This design was run with modified .lib files in place of the original ASAP7 PDK's. Gate delays, capacitances and power were changed (see the excerpt below), so these are not the results of the original ASAP7. The PDK's .lef, .gds and wire RC files are unchanged.

<file path="src/rtl/mem_transfer_engine.sv">
// mem_transfer_engine
// Bus master that copies Count 256-bit words from a source unit/offset to a
// destination unit/offset over the shared address bus. Each word takes three
// bus cycles: a read strobe, a wait cycle while the target returns data, then
// a write strobe.
//
// Ports
//   Clk, nReset        clock (rising edge), asynchronous active-low reset
//   Start              single-cycle command strobe, accepted only when idle
//   SrcAddr, DstAddr   {unit[15:12], offset[11:0]} of the first word
//   Count              number of words to copy (0 completes with no bus activity)
//   MemDataOut         read data returned by the addressed unit
//   address            bus address
//   nRead, nWrite      active-low strobes, never low together
//   ExecDataOut        write data, qualified only by nWrite
//   Busy               high while a command is in flight, through the Done cycle
//   Done, Err          one-cycle completion pulse; Err marks an illegal unit code
//
// state   | meaning
// IDLE    | waiting for Start
// RD_REQ  | read strobe for word k is being issued
// RD_WAIT | target is returning read data
// WR      | write strobe for word k is being issued; k advances
// FIN     | Done (and Err) is being issued
//
// All outputs are registered decodes of the current state, so each bus
// phase appears on the pins one cycle after the state that requests it.
// The write data register doubles as the read holding register: it loads
// MemDataOut in the cycle the target presents it.

module mem_transfer_engine #(
   parameter int DATA_W   = 256,
   parameter int ADDR_W   = 16,
   parameter int CNT_W    = 4,
   parameter int MAX_UNIT = 5
) (
   input  logic              Clk,
   input  logic              nReset,
   input  logic              Start,
   input  logic [ADDR_W-1:0] SrcAddr,
   input  logic [ADDR_W-1:0] DstAddr,
   input  logic [CNT_W-1:0]  Count,
   input  logic [DATA_W-1:0] MemDataOut,
   output logic [ADDR_W-1:0] address,
   output logic              nRead,
   output logic              nWrite,
   output logic [DATA_W-1:0] ExecDataOut,
   output logic              Busy,
   output logic              Done,
   output logic              Err
);

   localparam int OFF_W = ADDR_W - 4;

   localparam logic [2:0] IDLE    = 3'd0;
   localparam logic [2:0] RD_REQ  = 3'd1;
   localparam logic [2:0] RD_WAIT = 3'd2;
   localparam logic [2:0] WR      = 3'd3;
   localparam logic [2:0] FIN     = 3'd4;

   localparam logic [CNT_W-1:0] K_ONE    = CNT_W'(1);
   localparam logic [3:0]       UNIT_MAX = 4'(MAX_UNIT);

   logic [2:0]        state_q, state_d;
   logic [ADDR_W-1:0] src_q, src_d;
   logic [ADDR_W-1:0] dst_q, dst_d;
   logic [CNT_W-1:0]  cnt_q, cnt_d;
   logic [CNT_W-1:0]  k_q, k_d;
   logic              err_flag_q, err_flag_d;
   logic [ADDR_W-1:0] address_q, address_d;
   logic              n_read_q, n_read_d;
   logic              n_write_q, n_write_d;
   logic [DATA_W-1:0] exec_data_q, exec_data_d;
   logic              busy_q, busy_d;
   logic              done_q, done_d;
   logic              err_q, err_d;

   logic [OFF_W-1:0]  src_off_k;
   logic [OFF_W-1:0]  dst_off_k;

   // Offsets wrap modulo 4096; the unit nibble is carried through untouched.
   assign src_off_k = src_q[OFF_W-1:0] + OFF_W'(k_q);
   assign dst_off_k = dst_q[OFF_W-1:0] + OFF_W'(k_q);

   always_comb begin
      state_d     = state_q;
      src_d       = src_q;
      dst_d       = dst_q;
      cnt_d       = cnt_q;
      k_d         = k_q;
      err_flag_d  = err_flag_q;
      address_d   = address_q;
      n_read_d    = 1'b1;
      n_write_d   = 1'b1;
      exec_data_d = exec_data_q;
      done_d      = 1'b0;
      err_d       = 1'b0;

      case (state_q)
         IDLE: begin
            // busy_q is still high during the Done cycle; a Start there is dropped.
            if (Start && !busy_q) begin
               src_d = SrcAddr;
               dst_d = DstAddr;
               cnt_d = Count;
               k_d   = '0;
               if ((SrcAddr[ADDR_W-1 -: 4] > UNIT_MAX) ||
                   (DstAddr[ADDR_W-1 -: 4] > UNIT_MAX)) begin
                  err_flag_d = 1'b1;
                  state_d    = FIN;
               end else if (Count == '0) begin
                  err_flag_d = 1'b0;
                  state_d    = FIN;
               end else begin
                  err_flag_d = 1'b0;
                  state_d    = RD_REQ;
               end
            end
         end
         RD_REQ: begin
            address_d = {src_q[ADDR_W-1 -: 4], src_off_k};
            n_read_d  = 1'b0;
            state_d   = RD_WAIT;
         end
         RD_WAIT: begin
            state_d = WR;
         end
         WR: begin
            // MemDataOut is valid now: the target registered it on the edge
            // that ended the read strobe.
            address_d   = {dst_q[ADDR_W-1 -: 4], dst_off_k};
            n_write_d   = 1'b0;
            exec_data_d = MemDataOut;
            k_d         = k_q + K_ONE;
            state_d     = ((k_q + K_ONE) == cnt_q) ? FIN : RD_REQ;
         end
         FIN: begin
            done_d  = 1'b1;
            err_d   = err_flag_q;
            state_d = IDLE;
         end
         default: begin
            state_d = IDLE;
         end
      endcase

      busy_d = (state_d != IDLE) || (state_q == FIN);
   end

   always_ff @(posedge Clk or negedge nReset) begin
      if (!nReset) begin
         state_q     <= IDLE;
         src_q       <= '0;
         dst_q       <= '0;
         cnt_q       <= '0;
         k_q         <= '0;
         err_flag_q  <= 1'b0;
         address_q   <= '0;
         n_read_q    <= 1'b1;
         n_write_q   <= 1'b1;
         exec_data_q <= '0;
         busy_q      <= 1'b0;
         done_q      <= 1'b0;
         err_q       <= 1'b0;
      end else begin
         state_q     <= state_d;
         src_q       <= src_d;
         dst_q       <= dst_d;
         cnt_q       <= cnt_d;
         k_q         <= k_d;
         err_flag_q  <= err_flag_d;
         address_q   <= address_d;
         n_read_q    <= n_read_d;
         n_write_q   <= n_write_d;
         exec_data_q <= exec_data_d;
         busy_q      <= busy_d;
         done_q      <= done_d;
         err_q       <= err_d;
      end
   end

   assign address     = address_q;
   assign nRead       = n_read_q;
   assign nWrite      = n_write_q;
   assign ExecDataOut = exec_data_q;
   assign Busy        = busy_q;
   assign Done        = done_q;
   assign Err         = err_q;

endmodule

</file>
<file path="config.mk">
export PLATFORM = asap7
export DESIGN_NAME = mem_transfer_engine
export DESIGN_NICKNAME = d
export VERILOG_FILES = /design/src/rtl/mem_transfer_engine.sv
export SDC_FILE = /design/constraint.sdc
export NUM_CORES = 1
export LEC_CHECK = 0
export BUFFER_PORTS_ARGS = -buffer_cell BUFx2_ASAP7_75t_R
export CORE_UTILIZATION = 40
export CORNER = WC
export CTS_BUF_LIST = BUFx8_ASAP7_75t_R
export CTS_CLUSTER_SIZE = 12
export DETAILED_ROUTE_END_ITERATION = 6
export PLACE_DENSITY = 0.65
export RECOVER_POWER = 25
export SETUP_SLACK_MARGIN = 40.0
export SLEW_MARGIN = 5
export SYNTH_ARGS = -nofsm -noshare
export SYNTH_HDL_FRONTEND = slang
export SYNTH_SLANG_ARGS = --single-unit
export WC_NLDM_LIB_FILES = /design/modified/asap7sc7p5t_AO_RVT_SS_nldm_211120.lib /design/modified/asap7sc7p5t_INVBUF_RVT_SS_nldm_220122.lib /design/modified/asap7sc7p5t_OA_RVT_SS_nldm_211120.lib /design/modified/asap7sc7p5t_SIMPLE_RVT_SS_nldm_211120.lib /design/modified/asap7sc7p5t_SEQ_RVT_SS_nldm_220123.lib
</file>
<file path="constraint.sdc">
# times in ps, capacitances in fF
create_clock -name Clk -period 520 [get_ports Clk]
set_clock_uncertainty 10 [all_clocks]
set_input_delay 26 -clock Clk [delete_from_list [all_inputs] [get_ports Clk]]
set_output_delay 26 -clock Clk [all_outputs]
set_load 2 [all_outputs]
</file>
<file path="asap7_excerpts/config.mk">
# Excerpt of asap7/config.mk
# A value set with ?= is a default, which the design's own settings replace.
export DONT_USE_CELLS          = *x1p*_ASAP7* *xp*_ASAP7*
export DONT_USE_CELLS          += SDF* ICG*
export PLACE_DENSITY ?= 0.60
export MIN_ROUTING_LAYER       ?= M2
export MIN_CLK_ROUTING_LAYER   ?= M4
export MAX_ROUTING_LAYER       ?= M7
</file>
<file path="asap7_excerpts/tech.lef">
# Excerpt of asap7/lef/asap7_tech_1x_201209.lef
LAYER M2
  TYPE ROUTING ;
  DIRECTION HORIZONTAL ;
  WIDTH 0.018 ;
  PITCH 0.045 0.036 ;
END M2
LAYER M3
  TYPE ROUTING ;
  DIRECTION VERTICAL ;
  PITCH 0.036 ;
  WIDTH 0.018 ;
END M3
LAYER M4
  TYPE ROUTING ;
  DIRECTION HORIZONTAL ;
  PITCH 0.048 ;
  WIDTH 0.024 ;
END M4
LAYER M5
  TYPE ROUTING ;
  DIRECTION VERTICAL ;
  PITCH 0.048 ;
  WIDTH 0.024 ;
END M5
LAYER M6
  TYPE ROUTING ;
  DIRECTION HORIZONTAL ;
  PITCH 0.064 ;
  WIDTH 0.032 ;
END M6
LAYER M7
  TYPE ROUTING ;
  DIRECTION VERTICAL ;
  PITCH 0.064 ;
  WIDTH 0.032 ;
  TYPE ROUTING ;
  DIRECTION VERTICAL ;
END M7
# Excerpt of asap7/lef/asap7sc7p5t_28_R_1x_220121a.lef
SITE asap7sc7p5t
  CLASS CORE ;
  SIZE 0.054 BY 0.270 ;
END asap7sc7p5t
</file>
<file path="asap7_excerpts/setRC.tcl">
# Excerpt of asap7/setRC.tcl
# Resistance in kohm and capacitance in fF, per um of wire. Final timing uses extracted values instead.
set_layer_rc -layer M2 -resistance 4.62311E-02 -capacitance 1.84542E-01
set_layer_rc -layer M3 -resistance 3.63251E-02 -capacitance 1.53955E-01
set_layer_rc -layer M4 -resistance 2.03083E-02 -capacitance 1.89434E-01
set_layer_rc -layer M5 -resistance 1.93005E-02 -capacitance 1.71593E-01
set_layer_rc -layer M6 -resistance 1.18619E-02 -capacitance 1.76146E-01
set_layer_rc -layer M7 -resistance 1.25311E-02 -capacitance 1.47030E-01
set_wire_rc -signal -resistance 3.23151E-02 -capacitance 1.73323E-01
set_wire_rc -clock -resistance 5.13971E-02 -capacitance 1.44549E-01
</file>
<file path="asap7_excerpts/modified/cells.lib">
/* Modified .lib (not the original ASAP7 values) */
/* Excerpt of the modified library that the flow read. It holds, for a selection of cell families,
   the type with the most total area after synthesis of the first run. It also covers part of the
   worst setup path after layout of the first run. Some of that path's arcs have their delay table,
   with only the index points near the path's slews and loads. Where several tables fit an arc's
   edges, the slowest sets its delay; tables that set no delay on this path are left out. The other
   tables are samples, cut to their first index points. Units and nominal conditions, the same in
   each file, are given once. Everything else is left out. */
/* /design/modified/asap7sc7p5t_AO_RVT_SS_nldm_211120.lib (modified) */
library (asap7sc7p5t_AO_RVT_SS_nldm_211120) {
  delay_model : table_lookup;
  capacitive_load_unit (1,ff);
  leakage_power_unit : "1pW";
  time_unit : "1ps";
  voltage_unit : "1V";
  input_threshold_pct_fall : 50;
  input_threshold_pct_rise : 50;
  nom_voltage : 0.63;
  output_threshold_pct_fall : 50;
  output_threshold_pct_rise : 50;
  slew_lower_threshold_pct_fall : 10;
  slew_lower_threshold_pct_rise : 10;
  slew_upper_threshold_pct_fall : 90;
  slew_upper_threshold_pct_rise : 90;
  lu_table_template (delay_template_7x7_x1) {
    variable_1 : input_net_transition;
    variable_2 : total_output_net_capacitance;
  }
  power_lut_template (power_template_7x7_x1) {
    variable_1 : input_transition_time;
    variable_2 : total_output_net_capacitance;
  }
  cell (AO211x2_ASAP7_75t_R) {
    area : 0.23328;
    pin (Y) {
      direction : output;
      function : "(A1 * A2) + (B) + (C)";
      max_capacitance : 92.16;
      timing () {
        related_pin : "B";
        timing_sense : positive_unate;
        timing_type : combinational;
        when : "(A1 * !A2 * !C)";
        cell_fall (delay_template_7x7_x1) {
          index_1 ("10, 20");
          index_2 ("2.88, 5.76, 11.52");
          values ( \
            "28.827, 34.7213, 44.9983", \
            "30.3797, 36.2759, 46.5542" \
          );
        }
      }
    }
    pin (A1) {
      direction : input;
      capacitance : 1.0713;
      rise_capacitance : 1.05979;
      fall_capacitance : 1.0713;
    }
    pin (A2) {
      direction : input;
      capacitance : 1.00835;
      rise_capacitance : 1.00262;
      fall_capacitance : 1.00835;
    }
    pin (B) {
      direction : input;
      capacitance : 0.975363;
      rise_capacitance : 0.964582;
      fall_capacitance : 0.975363;
    }
    pin (C) {
      direction : input;
      capacitance : 1.02582;
      rise_capacitance : 1.02582;
      fall_capacitance : 1.02319;
    }
  }
  cell (AO21x1_ASAP7_75t_R) {
    area : 0.08748;
    leakage_power () {
      value : 861.608;
    }
    pin (Y) {
      direction : output;
      function : "(A1 * A2) + (B)";
      max_capacitance : 46.08;
      internal_power () {
        related_pin : "B";
        when : "(!A1 * !A2)";
        rise_power (power_template_7x7_x1) {
          index_1 ("5, 10");
          index_2 ("0.72, 1.44, 2.88");
          values ( \
            "0.075962, 0.0784539, 0.0803583", \
            "0.0737616, 0.07635, 0.0784343" \
          );
        }
      }
    }
    pin (A1) {
      direction : input;
      capacitance : 0.653423;
      rise_capacitance : 0.653423;
      fall_capacitance : 0.643966;
    }
    pin (A2) {
      direction : input;
      capacitance : 0.67088;
      rise_capacitance : 0.670578;
      fall_capacitance : 0.67088;
    }
    pin (B) {
      direction : input;
      capacitance : 0.672009;
      rise_capacitance : 0.667183;
      fall_capacitance : 0.672009;
    }
  }
}
/* /design/modified/asap7sc7p5t_INVBUF_RVT_SS_nldm_220122.lib (modified) */
library (asap7sc7p5t_INVBUF_RVT_SS_nldm_211120) {
  lu_table_template (delay_template_7x7_x1) {
    variable_1 : input_net_transition;
    variable_2 : total_output_net_capacitance;
  }
  cell (BUFx2_ASAP7_75t_R) {
    area : 0.0729;
    leakage_power () {
      value : 1659.59;
    }
    pin (Y) {
      direction : output;
      function : "A";
      max_capacitance : 92.16;
    }
    pin (A) {
      direction : input;
      capacitance : 0.42546;
      rise_capacitance : 0.42546;
      fall_capacitance : 0.425355;
    }
  }
  cell (BUFx6f_ASAP7_75t_R) {
    area : 0.1458;
    pin (Y) {
      direction : output;
      function : "A";
      max_capacitance : 184.32;
      timing () {
        related_pin : "A";
        timing_sense : positive_unate;
        timing_type : combinational;
        cell_fall (delay_template_7x7_x1) {
          index_1 ("5, 10, 20, 40, 80, 160");
          index_2 ("2.88, 5.76");
          values ( \
            "15.7012, 17.9671", \
            "16.9678, 19.1909", \
            "19.3015, 21.569", \
            "23.9115, 26.1945", \
            "30.6999, 33.1545", \
            "39.6549, 42.3669" \
          );
        }
      }
    }
    pin (A) {
      direction : input;
      capacitance : 0.940162;
      rise_capacitance : 0.940162;
      fall_capacitance : 0.939137;
    }
  }
  cell (INVx1_ASAP7_75t_R) {
    area : 0.04374;
    leakage_power () {
      value : 615.227;
    }
    pin (Y) {
      direction : output;
      function : "!A";
      max_capacitance : 46.08;
      timing () {
        related_pin : "A";
        timing_sense : negative_unate;
        timing_type : combinational;
        cell_fall (delay_template_7x7_x1) {
          index_1 ("40, 80");
          index_2 ("0.72, 1.44, 2.88, 5.76");
          values ( \
            "19.9388, 26.1222, 35.4359, 50.9185", \
            "26.8893, 35.8029, 48.8709, 68.0918" \
          );
        }
      }
    }
    pin (A) {
      direction : input;
      capacitance : 0.567191;
      rise_capacitance : 0.567191;
      fall_capacitance : 0.56655;
    }
  }
}
/* /design/modified/asap7sc7p5t_OA_RVT_SS_nldm_211120.lib (modified) */
library (asap7sc7p5t_OA_RVT_SS_nldm_211120) {
  lu_table_template (delay_template_7x7_x1) {
    variable_1 : input_net_transition;
    variable_2 : total_output_net_capacitance;
  }
  cell (OA21x2_ASAP7_75t_R) {
    area : 0.10206;
    leakage_power () {
      value : 1547.32;
    }
    pin (Y) {
      direction : output;
      function : "(A1 * B) + (A2 * B)";
      max_capacitance : 92.16;
    }
    pin (A1) {
      direction : input;
      capacitance : 0.441184;
      rise_capacitance : 0.437165;
      fall_capacitance : 0.441184;
    }
    pin (A2) {
      direction : input;
      capacitance : 0.466915;
      rise_capacitance : 0.466915;
      fall_capacitance : 0.466245;
    }
    pin (B) {
      direction : input;
      capacitance : 0.457183;
      rise_capacitance : 0.457183;
      fall_capacitance : 0.45197;
    }
  }
  cell (OA31x2_ASAP7_75t_R) {
    area : 0.2187;
    pin (Y) {
      direction : output;
      function : "(A1 * B1) + (A2 * B1) + (A3 * B1)";
      max_capacitance : 92.16;
      timing () {
        related_pin : "A3";
        timing_sense : positive_unate;
        timing_type : combinational;
        cell_fall (delay_template_7x7_x1) {
          index_1 ("5, 10, 20");
          index_2 ("1.44, 2.88");
          values ( \
            "24.5901, 28.2125", \
            "25.3133, 28.9409", \
            "26.8491, 30.4786" \
          );
        }
      }
    }
    pin (A1) {
      direction : input;
      capacitance : 0.706189;
      rise_capacitance : 0.697631;
      fall_capacitance : 0.706189;
    }
    pin (A2) {
      direction : input;
      capacitance : 0.709852;
      rise_capacitance : 0.703277;
      fall_capacitance : 0.709852;
    }
    pin (A3) {
      direction : input;
      capacitance : 0.863517;
      rise_capacitance : 0.863517;
      fall_capacitance : 0.860817;
    }
    pin (B1) {
      direction : input;
      capacitance : 0.400896;
      rise_capacitance : 0.400896;
      fall_capacitance : 0.395993;
    }
  }
}
/* /design/modified/asap7sc7p5t_SIMPLE_RVT_SS_nldm_211120.lib (modified) */
library (asap7sc7p5t_SIMPLE_RVT_SS_nldm_211120) {
  lu_table_template (delay_template_7x7_x1) {
    variable_1 : input_net_transition;
    variable_2 : total_output_net_capacitance;
  }
  power_lut_template (power_template_7x7_x1) {
    variable_1 : input_transition_time;
    variable_2 : total_output_net_capacitance;
  }
  cell (AND2x2_ASAP7_75t_R) {
    area : 0.08748;
    leakage_power () {
      value : 1739.01;
    }
    pin (Y) {
      direction : output;
      function : "(A * B)";
      max_capacitance : 92.16;
      internal_power () {
        related_pin : "B";
        rise_power (power_template_7x7_x1) {
          index_1 ("5, 10");
          index_2 ("1.44, 2.88, 5.76");
          values ( \
            "0.0985821, 0.102878, 0.106692", \
            "0.0973765, 0.101387, 0.105306" \
          );
        }
      }
    }
    pin (A) {
      direction : input;
      capacitance : 0.465396;
      rise_capacitance : 0.465396;
      fall_capacitance : 0.45464;
    }
    pin (B) {
      direction : input;
      capacitance : 0.510004;
      rise_capacitance : 0.509484;
      fall_capacitance : 0.510004;
    }
  }
  cell (AND5x1_ASAP7_75t_R) {
    area : 0.11664;
    pin (Y) {
      direction : output;
      function : "(A * B * C * D * E)";
      max_capacitance : 368.64;
      timing () {
        related_pin : "A";
        timing_sense : positive_unate;
        timing_type : combinational;
        cell_fall (delay_template_7x7_x1) {
          index_1 ("20, 40, 80, 160");
          index_2 ("5.76, 11.52");
          values ( \
            "46.4456, 68.8395", \
            "51.9475, 74.3191", \
            "60.7118, 83.0928", \
            "72.1479, 94.6536" \
          );
        }
      }
    }
    pin (A) {
      direction : input;
      capacitance : 0.500265;
      rise_capacitance : 0.498448;
      fall_capacitance : 0.500265;
    }
    pin (B) {
      direction : input;
      capacitance : 0.450409;
      rise_capacitance : 0.450409;
      fall_capacitance : 0.440572;
    }
    pin (C) {
      direction : input;
      capacitance : 0.449032;
      rise_capacitance : 0.449032;
      fall_capacitance : 0.43744;
    }
    pin (D) {
      direction : input;
      capacitance : 0.448733;
      rise_capacitance : 0.448733;
      fall_capacitance : 0.437785;
    }
    pin (E) {
      direction : input;
      capacitance : 0.488274;
      rise_capacitance : 0.488274;
      fall_capacitance : 0.47494;
    }
  }
  cell (FAx1_ASAP7_75t_R) {
    area : 0.20412;
    leakage_power () {
      value : 2241.77;
    }
    pin (CON) {
      direction : output;
      function : "(!A * !B) + (!A * !CI) + (!B * !CI)";
      max_capacitance : 46.08;
      timing () {
        related_pin : "B";
        timing_sense : negative_unate;
        timing_type : combinational;
        when : "(!A * CI)";
        cell_rise (delay_template_7x7_x1) {
          index_1 ("10, 20, 40");
          index_2 ("0.72, 1.44, 2.88");
          values ( \
            "35.5616, 45.8985, 66.1537", \
            "38.4454, 48.8783, 69.5229", \
            "44.983, 55.4097, 75.7656" \
          );
        }
      }
    }
    pin (SN) {
      direction : output;
      function : "(A * B * !CI) + (A * !B * CI) + (!A * B * CI) + (!A * !B * !CI)";
      max_capacitance : 46.08;
    }
    pin (A) {
      direction : input;
      capacitance : 1.96726;
      rise_capacitance : 1.96726;
      fall_capacitance : 1.9634;
    }
    pin (B) {
      direction : input;
      capacitance : 2.15253;
      rise_capacitance : 2.15134;
      fall_capacitance : 2.15253;
    }
    pin (CI) {
      direction : input;
      capacitance : 1.63344;
      rise_capacitance : 1.62805;
      fall_capacitance : 1.63344;
    }
  }
  cell (NAND2x1_ASAP7_75t_R) {
    area : 0.08748;
    leakage_power () {
      value : 581.343;
    }
    pin (Y) {
      direction : output;
      function : "(!A) + (!B)";
      max_capacitance : 46.08;
      timing () {
        related_pin : "A";
        timing_sense : negative_unate;
        timing_type : combinational;
        cell_rise (delay_template_7x7_x1) {
          index_1 ("5, 10, 20");
          index_2 ("0.72, 1.44, 2.88");
          values ( \
            "15.5491, 20.4795, 30.1325", \
            "17.257, 22.2298, 31.9229", \
            "20.9319, 25.8744, 35.5679" \
          );
        }
      }
    }
    pin (A) {
      direction : input;
      capacitance : 0.906401;
      rise_capacitance : 0.906401;
      fall_capacitance : 0.874572;
    }
    pin (B) {
      direction : input;
      capacitance : 0.905955;
      rise_capacitance : 0.905865;
      fall_capacitance : 0.905955;
    }
  }
  cell (NOR2x1_ASAP7_75t_R) {
    area : 0.08748;
    leakage_power () {
      value : 608.639;
    }
    pin (Y) {
      direction : output;
      function : "(!A * !B)";
      max_capacitance : 46.08;
      timing () {
        related_pin : "A";
        timing_sense : negative_unate;
        timing_type : combinational;
        cell_rise (delay_template_7x7_x1) {
          index_1 ("5, 10, 20");
          index_2 ("0.72, 1.44, 2.88");
          values ( \
            "13.8053, 18.4089, 27.5156", \
            "15.421, 20.0588, 29.2029", \
            "18.2182, 22.8906, 32.0904" \
          );
        }
      }
    }
    pin (A) {
      direction : input;
      capacitance : 1.09064;
      rise_capacitance : 1.05919;
      fall_capacitance : 1.09064;
    }
    pin (B) {
      direction : input;
      capacitance : 1.10856;
      rise_capacitance : 1.10856;
      fall_capacitance : 1.10656;
    }
  }
  cell (OR4x1_ASAP7_75t_R) {
    area : 0.10206;
    leakage_power () {
      value : 816.031;
    }
    pin (Y) {
      direction : output;
      function : "(A) + (B) + (C) + (D)";
      max_capacitance : 46.08;
    }
    pin (A) {
      direction : input;
      capacitance : 0.664786;
      rise_capacitance : 0.664786;
      fall_capacitance : 0.661404;
    }
    pin (B) {
      direction : input;
      capacitance : 0.611856;
      rise_capacitance : 0.604177;
      fall_capacitance : 0.611856;
    }
    pin (C) {
      direction : input;
      capacitance : 0.607024;
      rise_capacitance : 0.597536;
      fall_capacitance : 0.607024;
    }
    pin (D) {
      direction : input;
      capacitance : 0.629935;
      rise_capacitance : 0.618349;
      fall_capacitance : 0.629935;
    }
  }
  cell (OR5x1_ASAP7_75t_R) {
    area : 0.11664;
    pin (Y) {
      direction : output;
      function : "(A) + (B) + (C) + (D) + (E)";
      max_capacitance : 46.08;
      timing () {
        related_pin : "C";
        timing_sense : positive_unate;
        timing_type : combinational;
        cell_fall (delay_template_7x7_x1) {
          index_1 ("10, 20, 40, 80");
          index_2 ("0.72, 1.44");
          values ( \
            "59.3993, 65.5622", \
            "61.0123, 67.1592", \
            "63.9566, 70.1219", \
            "69.6117, 75.8193" \
          );
        }
      }
    }
    pin (A) {
      direction : input;
      capacitance : 0.57967;
      rise_capacitance : 0.57967;
      fall_capacitance : 0.577171;
    }
    pin (B) {
      direction : input;
      capacitance : 0.521687;
      rise_capacitance : 0.514204;
      fall_capacitance : 0.521687;
    }
    pin (C) {
      direction : input;
      capacitance : 0.519833;
      rise_capacitance : 0.510091;
      fall_capacitance : 0.519833;
    }
    pin (D) {
      direction : input;
      capacitance : 0.521369;
      rise_capacitance : 0.509894;
      fall_capacitance : 0.521369;
    }
    pin (E) {
      direction : input;
      capacitance : 0.566004;
      rise_capacitance : 0.553343;
      fall_capacitance : 0.566004;
    }
  }
  cell (TIEHIx1_ASAP7_75t_R) {
    area : 0.04374;
    leakage_power () {
      value : 0.58683;
    }
    pin (H) {
      direction : output;
      function : "1";
    }
  }
  cell (XNOR2x2_ASAP7_75t_R) {
    area : 0.16038;
    leakage_power () {
      value : 2066.37;
    }
    pin (Y) {
      direction : output;
      function : "(A * B) + (!A * !B)";
      max_capacitance : 92.16;
      timing () {
        related_pin : "A";
        timing_sense : positive_unate;
        timing_type : combinational;
        when : "B";
        cell_rise (delay_template_7x7_x1) {
          index_1 ("5, 10");
          index_2 ("1.44, 2.88");
          values ( \
            "20.6246, 24.4308", \
            "21.4805, 25.2881" \
          );
        }
      }
    }
    pin (A) {
      direction : input;
      capacitance : 0.84806;
      rise_capacitance : 0.847294;
      fall_capacitance : 0.84806;
    }
    pin (B) {
      direction : input;
      capacitance : 0.807264;
      rise_capacitance : 0.807264;
      fall_capacitance : 0.727229;
    }
  }
}
/* /design/modified/asap7sc7p5t_SEQ_RVT_SS_nldm_220123.lib (modified) */
library (asap7sc7p5t_SEQ_RVT_SS_nldm_220123) {
  lu_table_template (delay_template_7x7) {
    variable_1 : input_net_transition;
    variable_2 : total_output_net_capacitance;
  }
  power_lut_template (passive_power_template_7x1) {
    variable_1 : input_transition_time;
  }
  cell (DFFASRHQNx1_ASAP7_75t_R) {
    area : 0.37908;
    leakage_power () {
      value : 2202.41;
    }
    pin (QN) {
      direction : output;
      function : "IQN";
      max_capacitance : 46.08;
      timing () {
        related_pin : "CLK";
        timing_sense : non_unate;
        timing_type : rising_edge;
        cell_fall (delay_template_7x7) {
          index_1 ("5, 10, 20");
          index_2 ("1.44, 2.88");
          values ( \
            "78.9346, 91.4267", \
            "80.5654, 93.06", \
            "83.8021, 96.301" \
          );
        }
      }
    }
    pin (CLK) {
      direction : input;
      capacitance : 0.399263;
      rise_capacitance : 0.399263;
      fall_capacitance : 0.398724;
      internal_power () {
        when : "(!D * !RESETN * !SETN * !QN)";
        rise_power (passive_power_template_7x1) {
          index_1 ("5, 10");
          values ( \
            "0.252599, 0.250728" \
          );
        }
      }
    }
    pin (D) {
      direction : input;
      capacitance : 0.485586;
      rise_capacitance : 0.485586;
      fall_capacitance : 0.479958;
    }
    pin (RESETN) {
      direction : input;
      capacitance : 0.647703;
      rise_capacitance : 0.647703;
      fall_capacitance : 0.644981;
    }
    pin (SETN) {
      direction : input;
      capacitance : 0.944297;
      rise_capacitance : 0.944297;
      fall_capacitance : 0.943828;
    }
    ff (IQN,IQNN) {
      clear : "!SETN";
      clocked_on : "CLK";
      next_state : "!D";
      preset : "!RESETN";
    }
  }
}
</file>
(results with the modified .lib)
# Cells and area after synthesis of the first run, for the excerpt's cell types
# synth_cells_by_type
lib_cell	n	area_um2
DFFASRHQNx1	321	121.685
AO21x1	318	27.819
AND2x2	278	24.319
INVx1	291	12.728
BUFx2	82	5.978
NOR2x1	34	2.974
OA21x2	12	1.225
OA31x2	5	1.094
NAND2x1	11	0.962
XNOR2x2	5	0.802
OR4x1	7	0.714
OR5x1	6	0.700
AND5x1	3	0.350
BUFx6f	2	0.292
AO211x2	1	0.233
FAx1	1	0.204
TIEHIx1	1	0.044
other types (20)	66	7.450
all cells	1444	209.573

# Worst setup path after layout of the first run, arc by arc
# Extracted parasitics: loads include the wires, and delays are computed at the effective capacitance, not at the whole load.
# layout_path_start
kind	register to register
launch_clk_at_ps	73.7
# layout_arcs
lib_cell	pins	edges	input_wire_delay_ps	in_slew_ps	fanout	load_fF	arc_delay_ps
DFFASRHQNx1	CLK->QN	rise->fall	0.0	13.1	2	2.08	87.0
BUFx6f	A->Y	fall->fall	0.1	46.0	2	1.96	24.2
BUFx6f	A->Y	fall->fall	0.1	7.8	2	1.58	15.4
OA31x2	A3->Y	fall->fall	0.2	6.7	3	2.06	26.3
OR2x2	B->Y	fall->fall	0.2	16.2	1	2.25	35.3
FAx1	B->CON	fall->rise	0.1	19.0	2	1.34	47.1
INVx1	A->Y	rise->fall	0.1	79.4	3	2.14	41.8
AND5x1	A->Y	fall->fall	0.3	46.1	1	1.05	35.0
AO211x2	B->Y	fall->fall	0.1	13.8	3	3.56	30.7
AO31x2	A2->Y	fall->fall	0.3	20.5	5	4.22	27.2
OR5x1	C->Y	fall->fall	1.0	20.5	1	0.42	58.6
OA211x2	B->Y	fall->fall	0.0	19.9	1	0.61	36.1
# layout_path_end
arrival_time_ps	540.8
t_required_ps	574.6
setup_slack_ps	33.8

(results with the modified .lib)
==> results by group, run 1 <==
Hold path
  – Hold Crit Class: input port to flip-flop
  – Min-delay src: SrcAddr[3]
  – WHS Path Cells: 5
  – Hold Path Sink: src_q[3]

Floorplanning
  – FP Rows: 84
  – I/O pins: 572
  – Die height: 24.9 um
  – Die area: 619 um2
  – Core region area: 518 um2
  – Chip Width: ~25 um
  – Initial Util: 0.405

Yosys
  – Cell taking the most area after synthesis: DFFASRHQNx1
  – Yosys cell types: 37
  – Xor/xnor share of the synthesized area: 0.00612
  – Top post-synthesis cells by area: DFFASRHQNx1, AO21x1, AND2x2
  – Compound-Gate Fraction of Synth Area: 0.160
  – Avg Cell Area, Syn: 0.145 um2
  – Top cell type's share of synthesized area: 0.581
  – Ys flop type: DFFASRHQNx1
  – Cell area after synthesis: 210 um2
  – Mapped Cells: 1444
  – Adder-Cell Fraction of Synth Area: 0.000974
  – Largest family of logic cells by synthesized area: compound AO/OA/AOI/OAI gates
  – Yosys warning count: 1
  – Async S/R FF share, synth: 1.00
  – Seq/Total Area, Yosys: 0.581
  – Yosys reg bits: roughly 320
  – Post-synthesis simple-gate area fraction: 0.159

Power
  – Switching share of power: 0.326
  – Clk network pwr share: 0.168
  – Pwr Total: between 3 and 4 mW
  – Internal power: 2.19 mW
  – Leak Pwr: 2600 nW
  – Peak VDD IR: 2900 uV
  – P per Cell Area: 10000 nW/um2
  – Net load switching power: 1.06 mW
  – Sequential Power Share: 0.376
  – Gate power share: 0.457

Placement
  – Port Buffer Count: between 500 and 600
  – Placer Congestion: 0.614
  – Pre-CTS setup slack: 20.4 ps
  – Post-detail-place hpwl: approximately 4.3 mm

Clock network
  – TritonCTS clock tree: built
  – Clock latency on the worst-skew pair: between 70 and 80 ps
  – Sink Count: between 300 and 400
  – CTS Buf Count: 46
  – CTS root buffer: BUFx8
  – Clock Path Buffers: 3
  – CTS H-tree lvls: 2
  – Worst-path clk slew: 14 ps

Timing
  – Worst relative slew slack: -0.164
  – Least-Margin Pin Slew: 373 ps
  – Setup_tns: 0 ps
  – Fmax: roughly 2000 MHz
  – Crit share post-route: 0.935
  – Final setup violation count: 0
  – Max Slew Vio Count: 141
  – Worst Slack Setup Final: 33.8 ps
  – RSZ-0062 raised after global routing: true
  – Tmin final: 486 ps
  – Hold Vio Cnt, Final: 0

Global routing
  – GRT overflow: 0
  – Total track usage: 0.120
  – Global-route wire length before repair: about 9.5 mm
  – Vias in the first global route: 17800
  – Pin count of the biggest net entering global routing: 121

Critical path
  – Most used cell, CP: BUFx6f
  – Largest stage delay on the critical path: 87 ps
  – Flop-to-flop setup slack: 34 ps
  – Critical Path RT: 575 ps
  – Setup crit end kind: flip-flop
  – Reg2Reg Depth: 11
  – CP startpoint kind: flip-flop
  – Worst r2r src: state_q[1]
  – Buffer and inverter count on the worst path: 3
  – Largest delay share family, worst path: simple AND/OR/NAND/NOR gates
  – CP cell instances: BUFx6f > BUFx6f > OA31x2 > OR2x2 > FAx1 > INVx1 > AND5x1 > AO211x2 > AO31x2 > OR5x1 > OA211x2
  – FF-to-FF End: address[11]
  – Crit path depth: 11
  – Setup CP Type: flip-flop to flip-flop
  – CP max stage cell: DFFASRHQNx1
  – Worst-path fanout max: 5
  – Worst endpoint data arrival time: 541 ps

Routing
  – Routed WL: 6.45 mm
  – DRT M2 WL: between 2 and 2.5 mm
  – Vias per std cell: 6.13
  – # DRC: 0
  – Routed wl M3: 3.14 mm
  – Number of iterations in the first detailed-routing pass: 4
  – Wire per inst: around 2.0 um
  – Vias: 19400
  – Drt initial violations: 441
  – Post-route ant nets: 0
  – M4 Routed Length: 914 um

Final layout
  – Final Util: 0.628
  – Share of cells above drive strength 1: 0.546
  – Synthesis-to-finish area growth: 55.3%
  – Antenna fix cells: 0
  – Nets: around 3300
  – Fillers: 2466

Outcome
  – Status: complete, but fails checks
  – Failing checks: max-slew violations

Run
  – Max_cap viols: 0
worst max-delay path by stage:
| stage | from | slack (ps) | to |
|---|---|---|---|
| 3_5_place_dp | state_q[0] | 20 | address[5] |
| 4_1_cts | state_q[1] | 35 | address[5] |
| 5_1_grt | state_q[1] | 25 | address[11] |
| 3_3_place_gp | state_q[2] | 24 | address[11] |
| 6_report | state_q[1] | 34 | address[11] |
| 2_1_floorplan | state_q[0] | 6 | address[10] |
registers in the layout, indices dropped and copies added (netlist names):
name,flops
state_q,3
Done,1
src_q,16
nWrite,1
Busy,1
err_flag_q,1
k_q,4
address,16
Err,1
nRead,1
ExecDataOut,256
cnt_q,4
dst_q,16
timing repair:
| action | CTS | global route |
|---|---|---|
| hold endpoints to repair | 440 | 58 |
| setup buffers | 12 | 4 |
| cloned | 1 | 0 |
| pin swaps | 4 | 10 |
| hold buffers | 508 | 112 |
| setup endpoints to repair | 7 | 8 |
routing by layer:
layer  track usage  vias up
M1               -     7156
M3           0.251     1650
M4          0.0508      422
M5          0.0382        2
M2           0.250    10200
M6               0        0
M7               0        -
synth_stat cells (3+ instances only):
cell and count:
AND2x2 278, AND3x1 5, AND4x1 8, AND5x1 3, AO21x1 318, BUFx2 82
DFFASRHQNx1 321, INVx1 291, NAND2x1 11, NOR2x1 34, OA211x2 9, OA21x2 12
OA31x2 5, OAI21x1 6, OR2x2 8, OR3x1 8, OR4x1 7, OR5x1 6
XNOR2x2 5, XOR2x2 3
cell usage in the layout, fill, tap and decap left out, types with 5 or more instances in the layout:
cell,synthesis,layout
BUFx3,2,27
OR5x1,6,6
OR2x2,8,8
OA21x2,12,12
INVx2,1,9
OR4x1,7,7
OAI21x1,6,6
XNOR2x2,5,5
DFFASRHQNx1,321,321
AO21x1,318,318
AND4x1,8,8
NOR2x1,34,34
OR3x1,8,8
NAND2x1,11,11
BUFx2,82,1196
TIEHIx1,1,321
AND2x2,278,278
AND3x1,5,5
INVx1,291,303
OA211x2,9,9
BUFx8,0,60
OA31x2,5,5
BUFx6f,2,9
stage by stage:
stage | hold WS (ps) | cell area, um2 | instances
finish | 6.52 | 325 | 3162
global route | 0.794 | 325 | 3162
CTS | -24.2 | 317 | 3045
detailed placement | 36.1 | 266 | 2442
global placement | 35.9 | 266 | 2442
floorplan | -21.7 | 224 | 1764
final cells by class:
type / count / area, um2 / area share
clock buffers: 60 / 10.5 / 0.0323
tie cells: 321 / 14.0 / 0.0432
clock inverters: 22 / 1.17 / 0.00358
inverters: 295 / 13.2 / 0.0406
repair buffers: 1233 / 91.3 / 0.281
multi-input cells: 742 / 68.6 / 0.211
well taps: 168 / 4.90 / 0.0151
flip-flops and latches: 321 / 122 / 0.374
cells by family (layout without fill, tap and decap cells):
group | count (synthesis) | count (layout)
DFF | 321 | 321
AOI/OAI and AO/OA | 360 | 361
xor gates and xnor gates | 8 | 8
adders and majority gates | 1 | 1
other | 1 | 321
and+or+nand+nor | 372 | 372
buffers and inverters | 381 | 1610
tightest hold or removal path: stages:
cell	delay [ps]
BUFx2	15
BUFx2	17
BUFx2	17
AO21x1	19
BUFx2	17
power by group through the flow:
stage | logic, mW | registers (mW) | clock network, mW
global route | 1.55 | 1.24 | 0.574
detailed placement | 1.34 | 1.23 | 0
global placement | 1.33 | 1.23 | 0
floorplan | 0.942 | 1.22 | 0
CTS | 1.45 | 1.22 | 0.551
finish | 1.49 | 1.22 | 0.545
Note: power is estimated with default switching activity, not from simulation.
==> run 2: changes to the inputs <==
RECOVER_POWER = 100   (was 25)
(results with the modified .lib)
==> run 2 against run 1 <==
Effect of this change: the run still ends with max-slew violations unresolved; first-iteration DRC count grew 2.9%; sequential cell count is the same; core utilization shrank 0.10 points; critical path type unchanged; sequential share of layout area grew 0.062 points; critical endpoint is now ExecDataOut[95]; largest cell class unchanged; via count shrank 0.21%.
==> results by group, run 2 (same netlist as run 1, synthesis figures left out) <==
Final layout
  – Fin cells: 3162 (unchanged)
  – Final Instance Area: 325 um2 (-0.17%)
  – Reg area: 122 um2 (unchanged)
  – Final Util: 0.627 (-0.00104)
  – Fillers: 2481 (+0.61%)
  – Most frequent cells in the layout: BUFx2, DFFASRHQNx1, TIEHIx1, AO21x1, INVx1
  – Share of cells above drive strength 1: 0.546 (about the same)
  – Commonest non-fill, non-tap cell in the layout: BUFx2
  – Nets: 3256 (unchanged)
  – Synthesis-to-finish area growth: 55.0%
  – Antenna fix cells: 0 (unchanged)
  – Multi-input logic area: 68.6 um2 (unchanged)
  – Max reg flops: 256 (unchanged)

Hold path
  – Hold Crit Class: input port to flip-flop
  – Min-delay src: SrcAddr[3]

Clock network
  – Clock Path Buffers: 3 (unchanged)
  – Worst-path clk slew: 14 ps (about the same)
  – CTS root buffer: BUFx8
  – Clock latency on the worst-skew pair: 75 ps (about the same)
  – TritonCTS clock tree: built
  – Sink Count: 321 (unchanged)
  – CTS H-tree lvls: 2 (unchanged)
  – CTS Buf Count: 46 (unchanged)

Critical path
  – Setup CP Type: flip-flop to flip-flop
  – Buffer and inverter count on the worst path: 5 (+2)
  – Crit path launch: state_q[0]
  – Most used cell, CP: BUFx2
  – CP cell instances: BUFx2 > INVx5 > BUFx2 > AND3x4 > BUFx6f > BUFx2 > AND2x2 > AO21x1
  – Critical Path RT: 555 ps (-20 ps)
  – Largest stage delay on the critical path: 90 ps (+3 ps)
  – Worst-path fanout max: 111 (+106)
  – Largest delay share family, worst path: buffers and inverters
  – Worst r2r src: state_q[0]
  – CP startpoint kind: flip-flop
  – Worst endpoint data arrival time: 539 ps (-2 ps)
  – CP max stage cell: BUFx2
  – Setup crit end kind: flip-flop

Placement
  – Placer Congestion: 0.614 (unchanged)
  – Pre-CTS setup slack: 20.4 ps (unchanged)
  – Post-Place Cell Area: 266 um2 (unchanged)
  – Port Buffer Count: 571 (unchanged)
  – Placed cells: 2442 (unchanged)
  – Post-detail-place hpwl: 4.30 mm (unchanged)

Floorplanning
  – Die height: 24.9 um (unchanged)
  – Initial Util: 0.405 (unchanged)
  – Die area: 619 um2 (unchanged)
  – Core region area: 518 um2 (unchanged)
  – Chip Width: 24.9 um (unchanged)
  – FP Rows: 84 (unchanged)
  – I/O pins: 572 (unchanged)

Outcome
  – Failing checks: max-slew violations
  – Status: complete, but fails checks

Global routing
  – GR Layer Usage M2: 0.250 (unchanged)
  – M3 Track Usage GR: 0.251 (unchanged)
  – Vias in the first global route: 17800 (unchanged)
  – GR Util M4: 0.0508 (unchanged)
  – GRT overflow: 0 (unchanged)
  – GR peak layer: M3
  – Total track usage: 0.120 (unchanged)
  – Pin count of the biggest net entering global routing: 121 (unchanged)
  – Global-route wire length before repair: 9.53 mm (unchanged)

Timing
  – Fmax: 1980 MHz (-3.5%)
  – Crit share post-route: 0.969 (+0.0342)
  – Hold slack: 6.50 ps (-0.0141 ps)
  – Tmin final: 504 ps (+17.8 ps)
  – Least-Margin Pin Slew: 374 ps (+1.50 ps)
  – Hold Vio Cnt, Final: 0 (unchanged)
  – Final setup violation count: 0 (unchanged)
  – Worst Slack Setup Final: 16.0 ps (-17.8 ps)
  – RSZ-0062 raised after global routing: true
  – Setup_tns: 0 ps (unchanged)
  – Worst relative slew slack: -0.169 (-0.00468)
  – Max Slew Vio Count: 139 (-1.4%)

Power
  – Peak VDD IR: 2880 uV (-0.46%)
  – Leak Pwr: 2580 nW (-0.70%)
  – Pwr Total: 3.25 mW (-0.23%)
  – P per Cell Area: 10000 nW/um2 (about the same)

Routing
  – Routed WL: 6.46 mm (about the same)
  – Wire per inst: 2.04 um (about the same)
  – # DRC: 0 (unchanged)
  – Post-route ant nets: 0 (unchanged)
  – Vias: 19300 (-0.21%)
  – Number of iterations in the first detailed-routing pass: 4 (unchanged)
  – Drt initial violations: 454 (+2.9%)
  – Vias per std cell: 6.12 (-0.21%)

Run
  – Max_cap viols: 0 (unchanged)
## run 2: changes by cell type in the layout (fill, tap and decap cells not counted)
cell,before,now
INVx2,9,8
BUFx3,27,19
BUFx2,1196,1209
BUFx4,0,1
BUFx6f,9,3
INVx1,303,304
## run 2: cell type report
cell class | count | share of cell area
Sequential cell | 321 | 0.375
Clock inverter | 22 | 0.00359
Clock buffer | 60 | 0.0323
Multi-Input combinational cell | 742 | 0.211
Inverter | 295 | 0.0407
Timing Repair Buffer | 1233 | 0.279
Tie cell | 321 | 0.0432
Tap cell | 168 | 0.0151
## run 2: power breakdown
part	total [mW]	internal, mW	switching [mW]
clock network	0.545	0.347	0.198
logic	1.48	0.713	0.765
registers	1.22	1.13	0.0962
total	3.25	2.19	1.06
## run 2: tightest hold or removal path, cell delays in order
cell    delay (ps)
BUFx2           15
BUFx2           17
BUFx2           17
AO21x1          19
BUFx2           17
## run 2: path summary, 6_finish.rpt
check                              endpoint  slack (ps)  depth (start not counted)
hold / removal                     src_q[3]           7                          5
hold reg to reg                  address[9]          57                          1
max in group asynchronous  ExecDataOut[132]         250                          6
min in group asynchronous          dst_q[6]          37                          5
setup / recovery            ExecDataOut[95]          16                          8
setup reg to reg            ExecDataOut[95]          16                          8
## run 2: what timing repair did
item	in CTS	in global routing
setup buffers	12	4
gates cloned	1	0
hold buffers	508	112
setup endpoints to repair	7	8
pin swaps	4	10
hold endpoints to repair	440	58
## run 2: metal layers
metal	wire length, um	up-vias	part of all wire
M7	0	-	0
M6	0	0	0
M5	399	2	0.062
M4	914	424	0.14
M3	3140	1647	0.49
M2	2000	10100	0.31
M1	-	7156	-
==> run 3: changes to the inputs <==
ABC_AREA = 1   (was not set)
(results with the modified .lib)
==> run 3 against run 2 <==
Effect of this change: the run still ends with max-slew violations unresolved; worst hold slack worse by 1.8 ps; critical path depth fell by 2; sequential cell count stayed put; maximum frequency down 2.7%; via count rose by 3.6%; clock power fell by 8.6%; first-iteration DRC count is 0.22% lower; final area decreased by 1.4%; power down 0.30%; synthesized cell count grew 1.2%; final cell count fell by 1.1%; core utilization down 0.90 points.
==> results by group, run 3 <==
Routing
  – Vias: 20000 (+3.6%)
  – Drt initial violations: 453 (-0.22%)
  – Routed WL: 6.47 mm (+0.15%)
  – Wire per inst: 2.07 um (+1.3%)
  – Vias per std cell: 6.41 (+4.7%)
  – Post-route ant nets: 0 (unchanged)
  – # DRC: 0 (unchanged)
  – Number of iterations in the first detailed-routing pass: 5 (+1)

Placement
  – Placer Congestion: 0.607 (-1.1%)
  – Post-detail-place hpwl: 4.15 mm (-3.7%)
  – Pre-CTS setup slack: 29.4 ps (+8.96 ps)
  – Port Buffer Count: 571 (unchanged)
  – Placed cells: 2437 (-0.20%)

Hold path
  – Hold Path Sink: ExecDataOut[76]
  – Min-delay src: MemDataOut[76]
  – Hold Crit Class: input port to flip-flop
  – WHS Path Cells: 5 (unchanged)

Yosys
  – Post-synthesis simple-gate area fraction: 0.149 (-0.0103)
  – Xor/xnor share of the synthesized area: 0.0116 (+0.00550)
  – Mapped Cells: 1461 (+1.2%)
  – Ys flop type: DFFASRHQNx1
  – Yosys cell types: 34 (-8.1%)
  – Cell taking the most area after synthesis: DFFASRHQNx1
  – Cell area after synthesis: 209 um2 (about the same)
  – Top cell type's share of synthesized area: 0.581 (about the same)
  – Largest family of logic cells by synthesized area: compound AO/OA/AOI/OAI gates
  – Yosys warning count: 1 (unchanged)
  – Adder-Cell Fraction of Synth Area: 0.000975 (about the same)
  – Most frequent cells after synthesis: DFFASRHQNx1, AO21x1, INVx1
  – Seq/Total Area, Yosys: 0.581 (about the same)
  – Most frequent cell after synthesis: DFFASRHQNx1
  – Compound-Gate Fraction of Synth Area: 0.155 (-0.00512)
  – Async S/R FF share, synth: 1.00 (unchanged)
  – Avg Cell Area, Syn: 0.143 um2 (-1.2%)
  – Top post-synthesis cells by area: DFFASRHQNx1, AO21x1, AND3x1
  – Yosys reg bits: 321 (unchanged)

Clock network
  – TritonCTS clock tree: built
  – CTS H-tree lvls: 2 (unchanged)
  – CTS root buffer: BUFx8
  – Sink Count: 321 (unchanged)
  – Clock Path Buffers: 3 (unchanged)
  – CTS Buf Count: 45 (-2.2%)
  – Worst-path clk slew: 14 ps (about the same)
  – Clock latency on the worst-skew pair: 75 ps (about the same)

Critical path
  – Flop-to-flop setup slack: 2 ps (-14 ps)
  – CP cell instances: BUFx2 > INVx11 > NAND3x1 > BUFx3 > BUFx6f > AO21x1
  – CP max stage cell: DFFASRHQNx1
  – Setup crit end kind: flip-flop
  – Setup CP Type: flip-flop to flip-flop
  – Worst r2r src: state_q[1]
  – CP startpoint kind: flip-flop
  – Largest delay share family, worst path: buffers and inverters
  – Worst endpoint data arrival time: 553 ps (+14 ps)
  – Critical Path RT: 555 ps (about the same)
  – FF-to-FF End: ExecDataOut[100]
  – Largest stage delay on the critical path: 68 ps (-22 ps)
  – Crit path depth: 6 (-2)
  – Buffer and inverter count on the worst path: 4 (-1)
  – Worst-path fanout max: 121 (+9.0%)
  – Reg2Reg Depth: 6 (-2)

Timing
  – Tmin final: 518 ps (+14.1 ps)
  – Setup_tns: 0 ps (unchanged)
  – Final setup violation count: 0 (unchanged)
  – Max Slew Vio Count: 289 (+110%)
  – Worst Slack Setup Final: 1.84 ps (-14.1 ps)
  – Crit share post-route: 0.996 (+0.0272)
  – Least-Margin Pin Slew: 430 ps (+56.0 ps)
  – RSZ-0062 raised after global routing: false
  – Worst relative slew slack: -0.344 (-0.175)
  – Fmax: 1930 MHz (-2.7%)
  – Hold Vio Cnt, Final: 0 (unchanged)
  – Hold slack: 4.71 ps (-1.80 ps)

Floorplanning
  – Core region area: 518 um2 (unchanged)
  – I/O pins: 572 (unchanged)
  – Die area: 619 um2 (about the same)
  – FP Rows: 84 (unchanged)
  – Initial Util: 0.404 (about the same)
  – Chip Width: 24.9 um (about the same)
  – Die height: 24.9 um (about the same)

Final layout
  – Share of cells above drive strength 1: 0.445 (-0.101)
  – Max reg flops: 256 (unchanged)
  – Nets: 3226 (-0.92%)
  – Fillers: 2496 (+0.60%)
  – Most frequent cells in the layout: BUFx2, INVx1, DFFASRHQNx1, TIEHIx1, AO21x1
  – Synthesis-to-finish area growth: 52.9%
  – Commonest non-fill, non-tap cell in the layout: BUFx2
  – Fin cells: 3127 (-1.1%)
  – Antenna fix cells: 0 (unchanged)

Outcome
  – Failing checks: max-slew violations
  – Status: complete, but fails checks

Power
  – Pwr Total: 3.24 mW (-0.30%)
  – Leak Pwr: 2340 nW (-9.2%)
  – P per Cell Area: 10100 nW/um2 (+1.1%)
  – Peak VDD IR: 4240 uV (+47%)

Global routing
  – GRT overflow: 0 (unchanged)
  – Global-route wire length before repair: 9.63 mm (+1.0%)
  – Vias in the first global route: 18400 (+3.3%)
  – Pin count of the biggest net entering global routing: 143 (+18%)
  – Total track usage: 0.120 (-0.000430)

Run
  – Max_cap viols: 0 (unchanged)
[run 3: changes by cell type after synthesis, moves of 10 or more]
cell,change
AND2x2,-244
OA21x2,-10
BUFx2,+18
INVx1,+19
OAI21x1,+12
AND3x1,+265
[run 3: how the worst max path moves through the flow]
stage	from	to	slack, ps
after floorplan	state_q[1]	address[10]	40
after global placement	state_q[0]	address[10]	37
after detailed placement	state_q[0]	address[10]	29
after CTS	state_q[1]	address[10]	41
after global routing	state_q[1]	ExecDataOut[100]	20
final	state_q[1]	ExecDataOut[100]	2
[run 3: logic make-up after synthesis]
logic type,Yosys count
compound gates,356
xor+xnor,15
fa+ha+maj,1
buf+inv,418
flops,321
other cells,1
simple gates,349
[run 3: cell type report]
type                            instances  area [um2]  area share
Clock buffer                           53        9.27      0.0290
Clock inverter                         23        1.06     0.00332
Inverter                              315        14.0      0.0438
Multi-Input combinational cell        721        66.0       0.206
Sequential cell                       321         122       0.380
Tap cell                              168        4.90      0.0153
Tie cell                              321        14.0      0.0439
Timing Repair Buffer                 1205        89.2       0.279
[run 3: per-stage QoR]
step | area (um2) | util
floorplan | 224 | -
global placement | 265 | 0.512
detailed placement | 265 | 0.512
CTS | 312 | 0.603
global route | 320 | 0.618
finish | 320 | 0.618
[run 3: routing by layer]
metal,vias to the layer above,global-route usage,wire (um)
M1,7256,-,-
M4,429,0.0454,880
M7,-,0.000815,6
M2,10500,0.252,1990
M3,1885,0.248,3180
M5,4,0.0426,407
M6,4,0.000102,0
[run 3: power by group]
part / leakage [nW] / switching [mW] / internal, mW
Sequential: 399 / 0.0887 / 1.12
Clock: 162 / 0.191 / 0.307
Combinational: 1780 / 0.851 / 0.676
[run 3: repair_timing]
item / 4_1_cts / 5_1_grt
hold endpoints to repair: 380 / 54
setup buffers: 2 / 1
setup endpoints to repair: 6 / 40
hold buffers: 504 / 105
[run 3: worst reg2reg max path: stages (launching register included)]
cell and delay, ps:
DFFASRHQNx1 68, BUFx2 32, INVx11 20, NAND3x1 58, BUFx3 65, BUFx6f 77, AO21x1 159
